**config.mk**
```make
export PLATFORM = ihp-sg13g2
export DESIGN_NAME = modsub_pipe
export DESIGN_NICKNAME = d
export VERILOG_FILES = /design/src/rtl/ntt_arith_pkg.sv /design/src/rtl/modsub_pipe_check.sv /design/src/rtl/modsub_pipe.sv
export SDC_FILE = /design/constraint.sdc
export NUM_CORES = 1
export LEC_CHECK = 0
export ABC_AREA = 1
export BUFFER_PORTS_ARGS = -buffer_cell sg13g2_buf_2
export CELL_PAD_IN_SITES_DETAIL_PLACEMENT = 2
export CELL_PAD_IN_SITES_GLOBAL_PLACEMENT = 2
export CORE_ASPECT_RATIO = 0.7
export CORE_UTILIZATION = 38
export DETAILED_ROUTE_END_ITERATION = 12
export HOLD_SLACK_MARGIN = 0.06
export PLACE_DENSITY = 0.83
export SLEW_MARGIN = 10
export SYNTH_ARGS = -nofsm -noshare
export SYNTH_HDL_FRONTEND = slang
export SYNTH_SLANG_ARGS = --single-unit
```
**constraint.sdc**
```tcl
create_clock -name clk -period 3.1 [get_ports clk]
set_input_delay 0.62 -clock clk [delete_from_list [all_inputs] [get_ports clk]]
set_output_delay 0.62 -clock clk [all_outputs]
set_load 0.03 [all_outputs]
```
**src/rtl/ntt_arith_pkg.sv**
```systemverilog
// Shared arithmetic definitions for the NTT datapath blocks (modular adder, subtractor, multiplier).
package ntt_arith_pkg;
   localparam int COEF_WIDTH_DEF = 14;
   localparam int MODULUS_DEF    = 12289;
   localparam int WORD_SIZE_DEF  = 12;
   localparam int LATENCY_MIN    = 1;
   localparam int LATENCY_MAX    = 2;

   function automatic bit latency_is_legal(input int lat);
      return (lat == LATENCY_MIN) || (lat == LATENCY_MAX);
   endfunction

   // q = {mod_high, 0...0, 1}; callers truncate to their coefficient width
   function automatic logic [31:0] build_modulus(input logic [31:0] mod_high, input int word_size);
      return (mod_high << word_size) | 32'd1;
   endfunction
endpackage

```
**src/rtl/modsub_pipe_check.sv**
```systemverilog
// Combinational recheck of a subtraction result: flags when (c + b) mod q differs from a.
module modadd_check
   import ntt_arith_pkg::*;
#(
   parameter int WIDTH = COEF_WIDTH_DEF
) (
   input  logic             valid,
   input  logic [WIDTH-1:0] a,
   input  logic [WIDTH-1:0] b,
   input  logic [WIDTH-1:0] c,
   input  logic [WIDTH-1:0] q,
   output logic             err
);
   logic [WIDTH:0]   sum_s;
   logic [WIDTH-1:0] red_s;

   // Single conditional subtract suffices because c and b are both below q
   always_comb begin
      sum_s = {1'b0, c} + {1'b0, b};
      if (sum_s >= {1'b0, q}) begin
         red_s = sum_s[WIDTH-1:0] - q;
      end else begin
         red_s = sum_s[WIDTH-1:0];
      end
      err = valid && (red_s != a);
   end
endmodule

```
**src/rtl/modsub_pipe.sv**
```systemverilog
// Streaming modular subtractor c = (a - b) mod q with valid/ready flow control and inline self-check.
module modsub_pipe
   import ntt_arith_pkg::*;
#(
   parameter int WIDTH     = COEF_WIDTH_DEF,
   parameter int MODULUS   = MODULUS_DEF,
   parameter int WORD_SIZE = WORD_SIZE_DEF,
   parameter int LATENCY   = 2
) (
   input  logic                      clk,
   input  logic                      rst_n,
   input  logic [WIDTH-WORD_SIZE-1:0] mod_high,
   input  logic                      in_valid,
   output logic                      in_ready,
   input  logic [WIDTH-1:0]          in_a,
   input  logic [WIDTH-1:0]          in_b,
   input  logic                      fault_inj,
   output logic                      out_valid,
   input  logic                      out_ready,
   output logic [WIDTH-1:0]          out_c,
   output logic                      out_err
);
   logic [WIDTH-1:0] q_s;
   logic [WIDTH:0]   diff_s;
   logic [WIDTH-1:0] fault_s;
   logic             ready1_s;
   logic             ov_s;
   logic [WIDTH-1:0] oc_s;
   logic [WIDTH-1:0] oa_s;
   logic [WIDTH-1:0] ob_s;

   function automatic logic [WIDTH-1:0] borrow_fix(input logic [WIDTH:0] d, input logic [WIDTH-1:0] q);
      if (d[WIDTH]) begin
         return d[WIDTH-1:0] + q;
      end else begin
         return d[WIDTH-1:0];
      end
   endfunction

   // Modulus selection and the raw borrow-extended difference
   always_comb begin
      if (MODULUS != 0) begin
         q_s = WIDTH'(MODULUS);
      end else begin
         q_s = WIDTH'(build_modulus(32'(mod_high), WORD_SIZE));
      end
      diff_s  = {1'b0, in_a} - {1'b0, in_b};
      fault_s = {{(WIDTH-1){1'b0}}, fault_inj};
   end

   if (!latency_is_legal(LATENCY)) begin : g_bad_latency
      $error("modsub_pipe: LATENCY must be 1 or 2");
   end

   if (LATENCY == 2) begin : g_lat2
      logic             v1_r, v2_r, ready2_s;
      logic [WIDTH:0]   diff1_r;
      logic [WIDTH-1:0] a1_r, b1_r, c2_r, a2_r, b2_r;

      assign ready2_s = !v2_r || out_ready;
      assign ready1_s = !v1_r || ready2_s;

      // Stage 1 holds the raw difference; stage 2 applies the borrow correction
      always_ff @(posedge clk or negedge rst_n) begin
         if (!rst_n) begin
            v1_r    <= 1'b0;
            diff1_r <= '0;
            a1_r    <= '0;
            b1_r    <= '0;
            v2_r    <= 1'b0;
            c2_r    <= '0;
            a2_r    <= '0;
            b2_r    <= '0;
         end else begin
            if (ready1_s) begin
               v1_r <= in_valid;
               if (in_valid) begin
                  diff1_r <= diff_s;
                  a1_r    <= in_a;
                  b1_r    <= in_b;
               end
            end
            if (ready2_s) begin
               v2_r <= v1_r;
               if (v1_r) begin
                  c2_r <= borrow_fix(diff1_r, q_s) ^ fault_s;
                  a2_r <= a1_r;
                  b2_r <= b1_r;
               end
            end
         end
      end

      assign ov_s = v2_r;
      assign oc_s = c2_r;
      assign oa_s = a2_r;
      assign ob_s = b2_r;
   end else begin : g_lat1
      logic             v1_r;
      logic [WIDTH-1:0] c1_r, a1_r, b1_r;

      assign ready1_s = !v1_r || out_ready;

      // Single stage: subtract, correct and register in one step
      always_ff @(posedge clk or negedge rst_n) begin
         if (!rst_n) begin
            v1_r <= 1'b0;
            c1_r <= '0;
            a1_r <= '0;
            b1_r <= '0;
         end else if (ready1_s) begin
            v1_r <= in_valid;
            if (in_valid) begin
               c1_r <= borrow_fix(diff_s, q_s) ^ fault_s;
               a1_r <= in_a;
               b1_r <= in_b;
            end
         end
      end

      assign ov_s = v1_r;
      assign oc_s = c1_r;
      assign oa_s = a1_r;
      assign ob_s = b1_r;
   end

   modadd_check #(.WIDTH(WIDTH)) u_check (
      .valid (ov_s),
      .a     (oa_s),
      .b     (ob_s),
      .c     (oc_s),
      .q     (q_s),
      .err   (out_err)
   );

   assign in_ready  = ready1_s;
   assign out_valid = ov_s;
   assign out_c     = oc_s;
endmodule

```
==> run summary, run 1 <==
# Taps: 0
fraction of layout cells with a size suffix above 1: 16.60%
WL Metal2: 15310 µm
DRC viols: 0
FP Rows: 33
final std cells w/o fill: 801
CTS sink cnt: 87
Root Driver: buf_8
Reg2Reg Depth: 17
Metal4 WL: 662 µm
Ant. Diodes: 0
CP arrival: 2.96 ns
Cell Area, Synth: 9041 µm²
DR iter-0 viols: 279
crit-path leading delay family: simple AND/OR/NAND/NOR gates
Seq/Total Area, Yosys: 47.14%
wire length on Metal3: 11010 µm
Yosys cell types: 26
ANT nets after route: 0
Fill cells: 1503
Worst Setup SP: g_lat2.b2_r[1]
Synth-to-Final Area Change: 22.52%
Max-Cap Viols: 0
Seq. cell area: 4269 µm²
multi-input combinational cell area: 4220 µm²
CTS Buf Count: 17
FF+latch count, synth: 87
stages on the worst setup path: 28
WS Path Type: reg -> out
Die H: 164.1 µm
Slew HR: 87.76%
FF-to-FF Start: g_lat2.diff1_r[0]
Die X-Extent: 219.4 µm
Crit. End Element: output port
largest net degree at the start of global routing: 17
leakage: 793.8 nW
placed insts: 720
Ys Warns: 1
max incr delay on CP: 0.21 ns
final setup vio count: 1
maximum VDD drop: 7.636 mV
# IOs: 52
RSZ-0062 raised after global routing: yes
most common cell after layout, fill and taps aside: nand2_1
WP data required: 2.48 ns
routed via count: 4931
min cycle time layout: 3.584 ns
Final Hold Fails: 0
Slew Viols, Final: 0
total congestion overflow: 0
Setup crit end: out_err
max frequency: 279.0 MHz
Slowest-stage cell, CP: dfrbpq_2
Routed WL: 27000 µm
Mean Syn Cell Area: 14.33 µm²
post-DP HPWL: 16700 µm
Final Cycle Share: 115.6%
hold slack: 0.2989 ns
later-pin clock latency in the skew report: 0.30 ns
Final nets: 829
IO Port Bufs: 49
via/cell ratio: 6.156
Final GP Congestion: 0.4685
CP dominant cell by count: nand2_2
Global Route Usage Sum: 10.29%
H-tree depth: 4
drt wl/cell: 33.71 µm
maximum fanout along the worst path: 5
clock buffer depth: 2
CORE AREA: 22930 µm²
initial core utilization: 39.43%
HP Class: reg -> reg
Final Worst Setup Slack: -0.4841 ns
CTS tree: done
DP Area: 9785 µm²
commonest cells after routing, fill and taps aside: nand2_1 (114), buf_1 (104), inv_1 (97)
post-synthesis mux area share: 3.612%
cell area after layout: 11080 µm²
cts hold-fix bufs: 0
vias in the first global route: 5401
first-pass GRT wire length: 41210 µm
cell count after synthesis: 631
Worst Setup Start Kind: flip-flop
Least-Margin Pin Slew: 0.3069 ns
compound-gate portion of the synthesized area: 8.930%
Buf/Inv on CP: 3
Final Skew: 0.009316 ns
clock slew at reported path FFs: 0.03 ns
Simple-Gate Fraction of Synth Area: 25.95%
largest family of logic cells by synthesized area: simple AND/OR/NAND/NOR gates
internal reg-to-reg setup slack: 1.10 ns
drt first pass iters: 4
full die area: 35990 µm²
Syn Nets: 666
initial antenna violation count: 0
XOR/XNOR Fraction of Synth Area: 7.546%
top cell type's share of synthesized area: 47.14%
max-fanout violation count: 1
status: complete, but fails checks
R2R Path End: out_c[10]
failing checks: fanout limit, setup timing
synth top area cells: dfrbpq_1 (47%), nand2_1 (10%), inv_1 (5.4%), nor2_1 (5.3%), xnor2_1 (4.8%)
Pwr Density: 494.0 nW/µm²
Yosys top cell by area: dfrbpq_1
==> worst register-to-register path: stages (launching register included) <==
cell and delay, ns:
dfrbpq_1 0.24, nand2_1 0.10, nor2_1 0.08, inv_1 0.07, nor2_1 0.07, inv_1 0.10
nor2_1 0.08, inv_1 0.08, nor2_1 0.16, inv_1 0.10, nor2_1 0.08, inv_1 0.08
nor2_1 0.10, inv_1 0.08, nor2_1 0.16, a21oi_1 0.12, o21ai_1 0.07, o21ai_1 0.10
==> power breakdown <==
group | switching [mW] | total (mW) | internal [mW]
logic | 1.33 | 2.21 | 0.881
clock network | 0.409 | 1.19 | 0.782
registers | 0.186 | 2.07 | 1.88
==> layout make-up <==
cell class              count  share of cell area (%)
repair buffers            160                   11.76
multi-input cells         439                   38.10
clock inverters             9                  0.4423
clock buffers              17                   6.765
inverters                  89                   4.390
flip-flops and latches     87                   38.54
==> worst min-delay path by stage <==
stage | from | to | slack, ns | cells past startpoint
after global placement | g_lat2.b1_r[3] | g_lat2.b1_r[3] | 0.28 | 2
after floorplan | g_lat2.a1_r[0] | g_lat2.a1_r[0] | 0.27 | 2
after detailed placement | g_lat2.b1_r[4] | g_lat2.b1_r[4] | 0.28 | 2
final | g_lat2.a1_r[13] | g_lat2.a1_r[13] | 0.30 | 2
after global routing | g_lat2.b1_r[1] | g_lat2.b1_r[1] | 0.32 | 2
after CTS | g_lat2.b1_r[4] | g_lat2.b1_r[4] | 0.29 | 2
==> Yosys cell counts (all sizes together) <==
cell type and instances:
nor4 1, xor2 17, or2 2, and3 1
xnor2 30, inv 89, dfrbpq 87, nand2 148
nand4 1, nor2 77, o21ai 47, nor2b 11
buf 16, a22oi 1, a21oi 38, nand3b 1
mux2 18, nor3 2, nand2b 13, nand3 29
a21o 2
==> per-stage QoR <==
| stage | setup slack (ns) | TNS, ns | total power [mW] | utilization (%) |
|---|---|---|---|---|
| after floorplan | 0.2152 | 0 | 3.237 | - |
| after global placement | 0.05932 | 0 | 3.675 | 42.67 |
| after detailed placement | -0.1140 | -0.1140 | 3.807 | 42.67 |
| after CTS | -0.3012 | -0.3012 | 5.224 | 48.14 |
| after global routing | -0.7177 | -0.7177 | 5.754 | 48.30 |
| final | -0.4841 | -0.4841 | 5.472 | 48.30 |
==> per-layer routing <==
metal | global-route usage [%] | share of wire [%] | vias to the layer above
Metal3 | 14.75 | 41 | 104
Metal4 | 0.3268 | 2.5 | 2
Metal2 | 27.71 | 57 | 2450
Metal1 | - | - | 2375
Metal5 | 0 | 0.070 | -
==> cell families after synthesis <==
logic type	Yosys count
and+or+nand+nor	286
AOI/OAI and AO/OA	88
buffers and inverters	105
DFF	87
muxes	18
xor gates and xnor gates	47
==> registers in the layout, summed over array words and instances (netlist names) <==
register	flops
g_lat2.b2_r	14
g_lat2.a1_r	14
out_valid	1
out_c	14
g_lat2.v1_r	1
g_lat2.diff1_r	15
g_lat2.a2_r	14
g_lat2.b1_r	14
==> what timing repair did <==
action                     CTS  global route
setup endpoints to repair    1             3
pin swaps                   21            13
hold endpoints to repair     0             0
resized for setup           15             9
setup buffers               57            12
No activity file was read; power rests on OpenSTA's default activity.
==> run 2, diff against run 1 <==
PLACE_DENSITY = 0.87   (was 0.83)
==> run 2 against run 1 <==
Net effect:
- the flow still finishes with violations (fanout limit, setup timing)
- clock skew is 0.0040 ns higher
- critical path depth is 1 higher
- worst setup slack worse by 0.19 ns
- sequential power hardly changed
- global-route usage is 0.70 points higher
- clock power hardly changed
- via count is 6.6% higher
- register-to-register slack worse by 0.24 ns
- combinational power is 6% higher
- critical path type unchanged
- wire length is 13% higher
- design area hardly changed
- final cell count is 0.25% lower
==> run summary, run 2 (synthesis gave the netlist of run 1 again) <==
Buf/Inv on CP: 3 (unchanged)
later-pin clock latency in the skew report: 0.30 ns (about the same)
drt wl/cell: 38.17 µm (+13%)
wire length on Metal3: 12130 µm (+10%)
Slew Viols, Final: 0 (unchanged)
Metal4 WL: 1911 µm (+190%)
Worst Setup SP: g_lat2.b2_r[0]
hold slack: 0.2983 ns (-0.0005450 ns)
initial antenna violation count: 0 (unchanged)
cts hold-fix bufs: 0 (unchanged)
max frequency: 265.0 MHz (-5.0%)
fraction of layout cells with a size suffix above 1: 16.65% (+0.042 points)
first-pass GRT wire length: 43800 µm (+6.3%)
largest net degree at the start of global routing: 17 (unchanged)
Final Cycle Share: 121.7% (+6.1 points)
total congestion overflow: 0 (unchanged)
Slew HR: 89.06% (+1.3 points)
Fill cells: 1496 (-0.47%)
routed via count: 5258 (+6.6%)
CP arrival: 3.15 ns (+0.19 ns)
gr busiest metal: Metal2
Ant. Diodes: 0 (unchanged)
Max-Cap Viols: 0 (unchanged)
CTS sink cnt: 87 (unchanged)
min cycle time layout: 3.774 ns (+0.1901 ns)
Metal4 Usage GRT: 1.131% (+0.80 points)
CORE AREA: 22930 µm² (unchanged)
IO Port Bufs: 49 (unchanged)
Final nets: 827 (-0.24%)
WS Path Type: reg -> out
drt first pass iters: 5 (+1)
max-fanout violation count: 1 (unchanged)
WP data required: 2.48 ns (about the same)
hold path start: g_lat2.a1_r[0]
max reg flops: 15 (unchanged)
Die X-Extent: 219.4 µm (unchanged)
CTS Buf Count: 17 (unchanged)
FP Rows: 33 (unchanged)
RSZ-0062 raised after global routing: yes
Final Hold Fails: 0 (unchanged)
CP dominant cell by count: nand2_2
DRC viols: 0 (unchanged)
Pwr Density: 507.7 nW/µm² (+2.8%)
Root Driver: buf_8
final setup vio count: 1 (unchanged)
crit-path leading delay family: simple AND/OR/NAND/NOR gates
global-route Metal2 utilization: 29.35% (+1.6 points)
Least-Margin Pin Slew: 0.2742 ns (-0.03274 ns)
Synth-to-Final Area Change: 22.46% (about the same)
Die H: 164.1 µm (unchanged)
vias in the first global route: 5513 (+2.1%)
clock slew at reported path FFs: 0.03 ns (about the same)
failing checks: fanout limit, setup timing
Routed WL: 30500 µm (+13%)
maximum VDD drop: 5.285 mV (-31%)
Final GP Congestion: 0.4747 (+1.3%)
Final Skew: 0.01327 ns (+0.003959 ns)
most flop-heavy register: g_lat2.diff1_r
maximum fanout along the worst path: 7 (+2)
commonest cells after routing, fill and taps aside: nand2_1 (113), buf_1 (103), inv_1 (98)
full die area: 35990 µm² (unchanged)
clock buffer depth: 2 (unchanged)
# Taps: 0 (unchanged)
FF-to-FF Start: g_lat2.diff1_r[14]
status: complete, but fails checks
Final Power: 5.621 mW (+2.7%)
most common cell after layout, fill and taps aside: nand2_1
leakage: 797.5 nW (+0.47%)
Final Worst Setup Slack: -0.6742 ns (-0.1901 ns)
# IOs: 52 (unchanged)
CTS tree: done
max incr delay on CP: 0.20 ns (about the same)
via/cell ratio: 6.581 (+6.9%)
ANT nets after route: 0 (unchanged)
post-DP HPWL: 16780 µm (+0.47%)
routing usage on Metal3: 15.35% (+0.60 points)
HP Class: reg -> reg
initial core utilization: 39.43% (unchanged)
DR iter-0 viols: 355 (+27%)
Global Route Usage Sum: 10.99% (+0.70 points)
H-tree depth: 4 (unchanged)
Worst Setup Start Kind: flip-flop
WL Metal2: 16460 µm (+7.5%)
Slowest-stage cell, CP: dfrbpq_2
Crit. End Element: output port
==> run 2: cell types whose count changed in the layout (fill, tap and decap cells not counted), sizes merged <==
cell  change
buf       -2
==> run 2: path summary, 6_finish.rpt <==
check / endpoint / slack (ns) / depth (start not counted)
max in group asynchronous: out_c[9] / 1.64 / 4
worst min register to register: g_lat2.a1_r[0] / 0.30 / 2
min in group asynchronous: g_lat2.b1_r[11] / 0.59 / 1
worst max register to register: out_c[11] / 0.86 / 17
worst max-delay path: out_err / -0.67 / 29
worst min-delay path: g_lat2.a1_r[0] / 0.30 / 2
==> run 2: repair_timing <==
action	in CTS	in global routing
gates resized for setup	16	12
cloned	0	0
setup buffers	48	15
pin swaps	20	17
endpoints found under the setup margin	1	4
==> run 2: metrics by stage <==
stage               utilization, %  cell area [µm²]  TNS [ns]  std cells  worst slack, ns
CTS                          47.61            10920   -0.2800        784          -0.2800
global placement             42.35             9711         0        711          0.04494
finish                       48.28            11070   -0.6742        799          -0.6742
global route                 48.28            11070   -0.9252        799          -0.9098
detailed placement           42.35             9711   -0.1549        711          -0.1549
floorplan                        -             9041         0        631           0.2152
==> run 2: metal layers <==
layer	vias up	share of wire (%)
Metal3	226	40
Metal2	2666	54
Metal1	2366	-
Metal5	-	0
Metal4	0	6.3
==> run 2: worst register-to-register path, stage by stage (launching register included) <==
cell,delay [ns]
dfrbpq_1,0.24
nand2_1,0.11
nor2_1,0.12
inv_1,0.11
nor2_1,0.13
inv_1,0.10
nor2_1,0.08
inv_1,0.09
nor2_1,0.14
inv_1,0.13
nor2_1,0.12
inv_1,0.10
nor2_1,0.11
inv_1,0.08
nor2_1,0.18
nand2_1,0.10
xor2_1,0.12
a21oi_1,0.07
==> run 2: layout make-up <==
cell class	count	area, µm²	share of cell area, %
Clock inverter	9	48.99	0.4425
Multi-Input combinational cell	439	4229	38.20
Clock buffer	17	749.3	6.768
Timing Repair Buffer	158	1290	11.65
Inverter	89	484.4	4.376
Sequential cell	87	4269	38.56
==> run 2: report_power, final <==
part	switching, mW	total, mW	internal, mW
Clock	0.408	1.19	0.781
Sequential	0.200	2.08	1.88
Combinational	1.43	2.35	0.914
Total	2.04	5.62	3.58
==> run 3, diff against run 2 <==
CAP_MARGIN = 20   (was not set)
PLACE_DENSITY = not set   (was 0.87)
PLACE_DENSITY_LB_ADDON = 0.1   (was not set)
==> run 3 against run 2 <==
Net effect:
- the run still ends with fanout limit, setup timing unresolved
- combinational power fell by 12%
- register-to-register slack improved by 0.34 ns
- hold slack worse by 0.0049 ns
- worst setup slack better by 0.24 ns
- clock power decreased by 4%
- first-iteration DRC count shrank 45%
- highest routed layer unchanged
- utilization shrank 0.37 points
- sequential power fell by 2%
- clock skew fell by 0.0069 ns
- global-route usage shrank 2.6 points
==> run summary, run 3 (synthesis gave the netlist of run 1 again) <==
status: complete, but fails checks
failing checks: fanout limit, setup timing
via/cell ratio: 5.575 (-15%)
post-layout util: 47.91% (-0.37 points)
initial antenna violation count: 0 (unchanged)
Die H: 164.1 µm (unchanged)
IO Port Bufs: 49 (unchanged)
vias in the first global route: 4920 (-11%)
later-pin clock latency in the skew report: 0.30 ns (about the same)
Final Hold Fails: 0 (unchanged)
cts hold-fix bufs: 0 (unchanged)
Slew HR: 90.41% (+1.4 points)
clock buffer depth: 2 (unchanged)
Routed WL: 21330 µm (-30%)
maximum VDD drop: 10.47 mV (+98%)
# IOs: 52 (unchanged)
max frequency: 282.6 MHz (+6.6%)
Ant. Diodes: 0 (unchanged)
initial core utilization: 39.43% (unchanged)
CORE AREA: 22930 µm² (unchanged)
P_sw: 1.702 mW (-17%)
max-fanout violation count: 1 (unchanged)
routed via count: 4382 (-17%)
fraction of layout cells with a size suffix above 1: 16.41% (-0.23 points)
Root Driver: buf_8
CP arrival: 2.92 ns (-0.23 ns)
Global Route Usage Sum: 8.367% (-2.6 points)
Final Skew: 0.006392 ns (-0.006883 ns)
min cycle time layout: 3.539 ns (-0.2351 ns)
full die area: 35990 µm² (unchanged)
HP Class: reg -> reg
most common cell after layout, fill and taps aside: nand2_1
Final Worst Setup Slack: -0.4391 ns (+0.2351 ns)
switching part of the total: 32.46% (-3.9 points)
most flop-heavy register: g_lat2.diff1_r
DRC viols: 0 (unchanged)
Pwr Density: 477.2 nW/µm² (-6.0%)
Worst Setup Start Kind: flip-flop
Clk pwr share: 21.8% (+0.6 points)
commonest cells after routing, fill and taps aside: nand2_1 (111), inv_1 (98), buf_1 (94)
RSZ-0062 raised after global routing: yes
DR iter-0 viols: 196 (-45%)
drt wl/cell: 27.13 µm (-29%)
max reg flops: 15 (unchanged)
drt first pass iters: 5 (unchanged)
H-tree depth: 4 (unchanged)
total congestion overflow: 0 (unchanged)
post-DP HPWL: 16620 µm (-0.97%)
CTS tree: done
clock slew at reported path FFs: 0.03 ns (about the same)
Internal: 3.540 mW (-1.1%)
Final nets: 814 (-1.6%)
FP Rows: 33 (unchanged)
largest net degree at the start of global routing: 17 (unchanged)
ANT nets after route: 0 (unchanged)
Die X-Extent: 219.4 µm (unchanged)
Crit. End Element: output port
Final GP Congestion: 0.4735 (-0.25%)
final setup vio count: 1 (unchanged)
Reg power frac: 38.8% (+1.7 points)
first-pass GRT wire length: 33850 µm (-23%)
Max-Cap Viols: 0 (unchanged)
Synth-to-Final Area Change: 21.51%
Comb pwr share: 39.4% (-2.4 points)
# Taps: 0 (unchanged)
hold slack: 0.2935 ns (-0.004883 ns)
maximum fanout along the worst path: 7 (unchanged)
Least-Margin Pin Slew: 0.2403 ns (-0.03387 ns)
CTS Buf Count: 17 (unchanged)
WP data required: 2.48 ns (about the same)
Final Cycle Share: 114.2% (-7.6 points)
CTS sink cnt: 87 (unchanged)
WS Path Type: reg -> out
leakage: 792.0 nW (-0.69%)
Slew Viols, Final: 0 (unchanged)
[run 3: cell types whose count changed in the layout (fill, tap and decap cells not counted), sizes merged]
cell	delta
buf	-13
[run 3: power groups by stage]
stage | registers, mW | clock network [mW] | logic [mW]
2_1_floorplan | 2.06 | 0 | 1.18
3_3_place_gp | 2.04 | 0 | 1.73
3_5_place_dp | 2.05 | 0 | 1.82
4_1_cts | 2.04 | 1.16 | 1.97
5_1_grt | 2.07 | 1.21 | 2.30
6_report | 2.04 | 1.14 | 2.07
[run 3: final cells by class]
cell class	count	area, µm²
flip-flops and latches	87	4271
inverters	89	484.4
clock inverters	9	48.99
fillers	1526	11950
multi-input cells	439	4222
repair buffers	145	1210
clock buffers	17	749.3
[run 3: worst max-delay path, stage by stage (launching register included)]
cell	delay, ns
dfrbpq_2	0.19
nand2_2	0.06
o21ai_1	0.12
buf_1	0.10
xor2_1	0.09
nor2_2	0.13
buf_1	0.11
nor2b_2	0.12
nor2b_2	0.13
nor2b_2	0.13
nand2_2	0.08
nor2_2	0.09
nand2_2	0.07
nor2_2	0.09
nand2_2	0.07
nor2_2	0.07
nor2_2	0.05
nand2_2	0.04
nand2_2	0.07
buf_8	0.11
xnor2_1	0.11
xnor2_1	0.17
nand2_1	0.10
nor2b_2	0.07
nand2_2	0.06
nor2_2	0.07
nor2b_2	0.04
buf_8	0.08
[run 3: repair_timing]
action / 4_1_cts / 5_1_grt
gates resized for setup: 14 / 9
setup endpoints to repair: 1 / 3
setup buffers: 33 / 11
pin swaps: 16 / 14
[run 3: through the flow]
step / setup WS [ns] / total power, mW / cell area [µm²] / TNS [ns] / instances
6_report: -0.4391 / 5.243 / 10990 / -0.4391 / 786
3_5_place_dp: -0.06517 / 3.870 / 9821 / -0.1624 / 721
4_1_cts: -0.3069 / 5.173 / 10910 / -0.3069 / 780
5_1_grt: -0.6940 / 5.579 / 10990 / -0.6940 / 786
3_3_place_gp: 0.06041 / 3.769 / 9821 / 0 / 721
2_1_floorplan: 0.2152 / 3.237 / 9041 / 0 / 631
[run 3: final timing paths]
kind	slack (ns)	end	cells past startpoint	startpoint
min in group asynchronous	0.54	g_lat2.b1_r[12]	1	rst_n
setup reg to reg	1.20	out_c[11]	17	g_lat2.diff1_r[0]
hold / removal	0.29	g_lat2.b1_r[0]	2	g_lat2.b1_r[0]
max in group asynchronous	1.79	g_lat2.b2_r[3]	4	rst_n
hold reg to reg	0.29	g_lat2.b1_r[0]	2	g_lat2.b1_r[0]
setup / recovery	-0.44	out_err	27	out_c[0]
[run 3: metal layers]
layer	wire length [µm]	up-vias	GRT usage (%)	share of wire, %
Metal5	0	-	0	0
Metal4	299	0	0.2262	1.4
Metal3	9679	54	13.40	45
Metal2	11350	1981	20.72	53
Metal1	-	2347	-	-
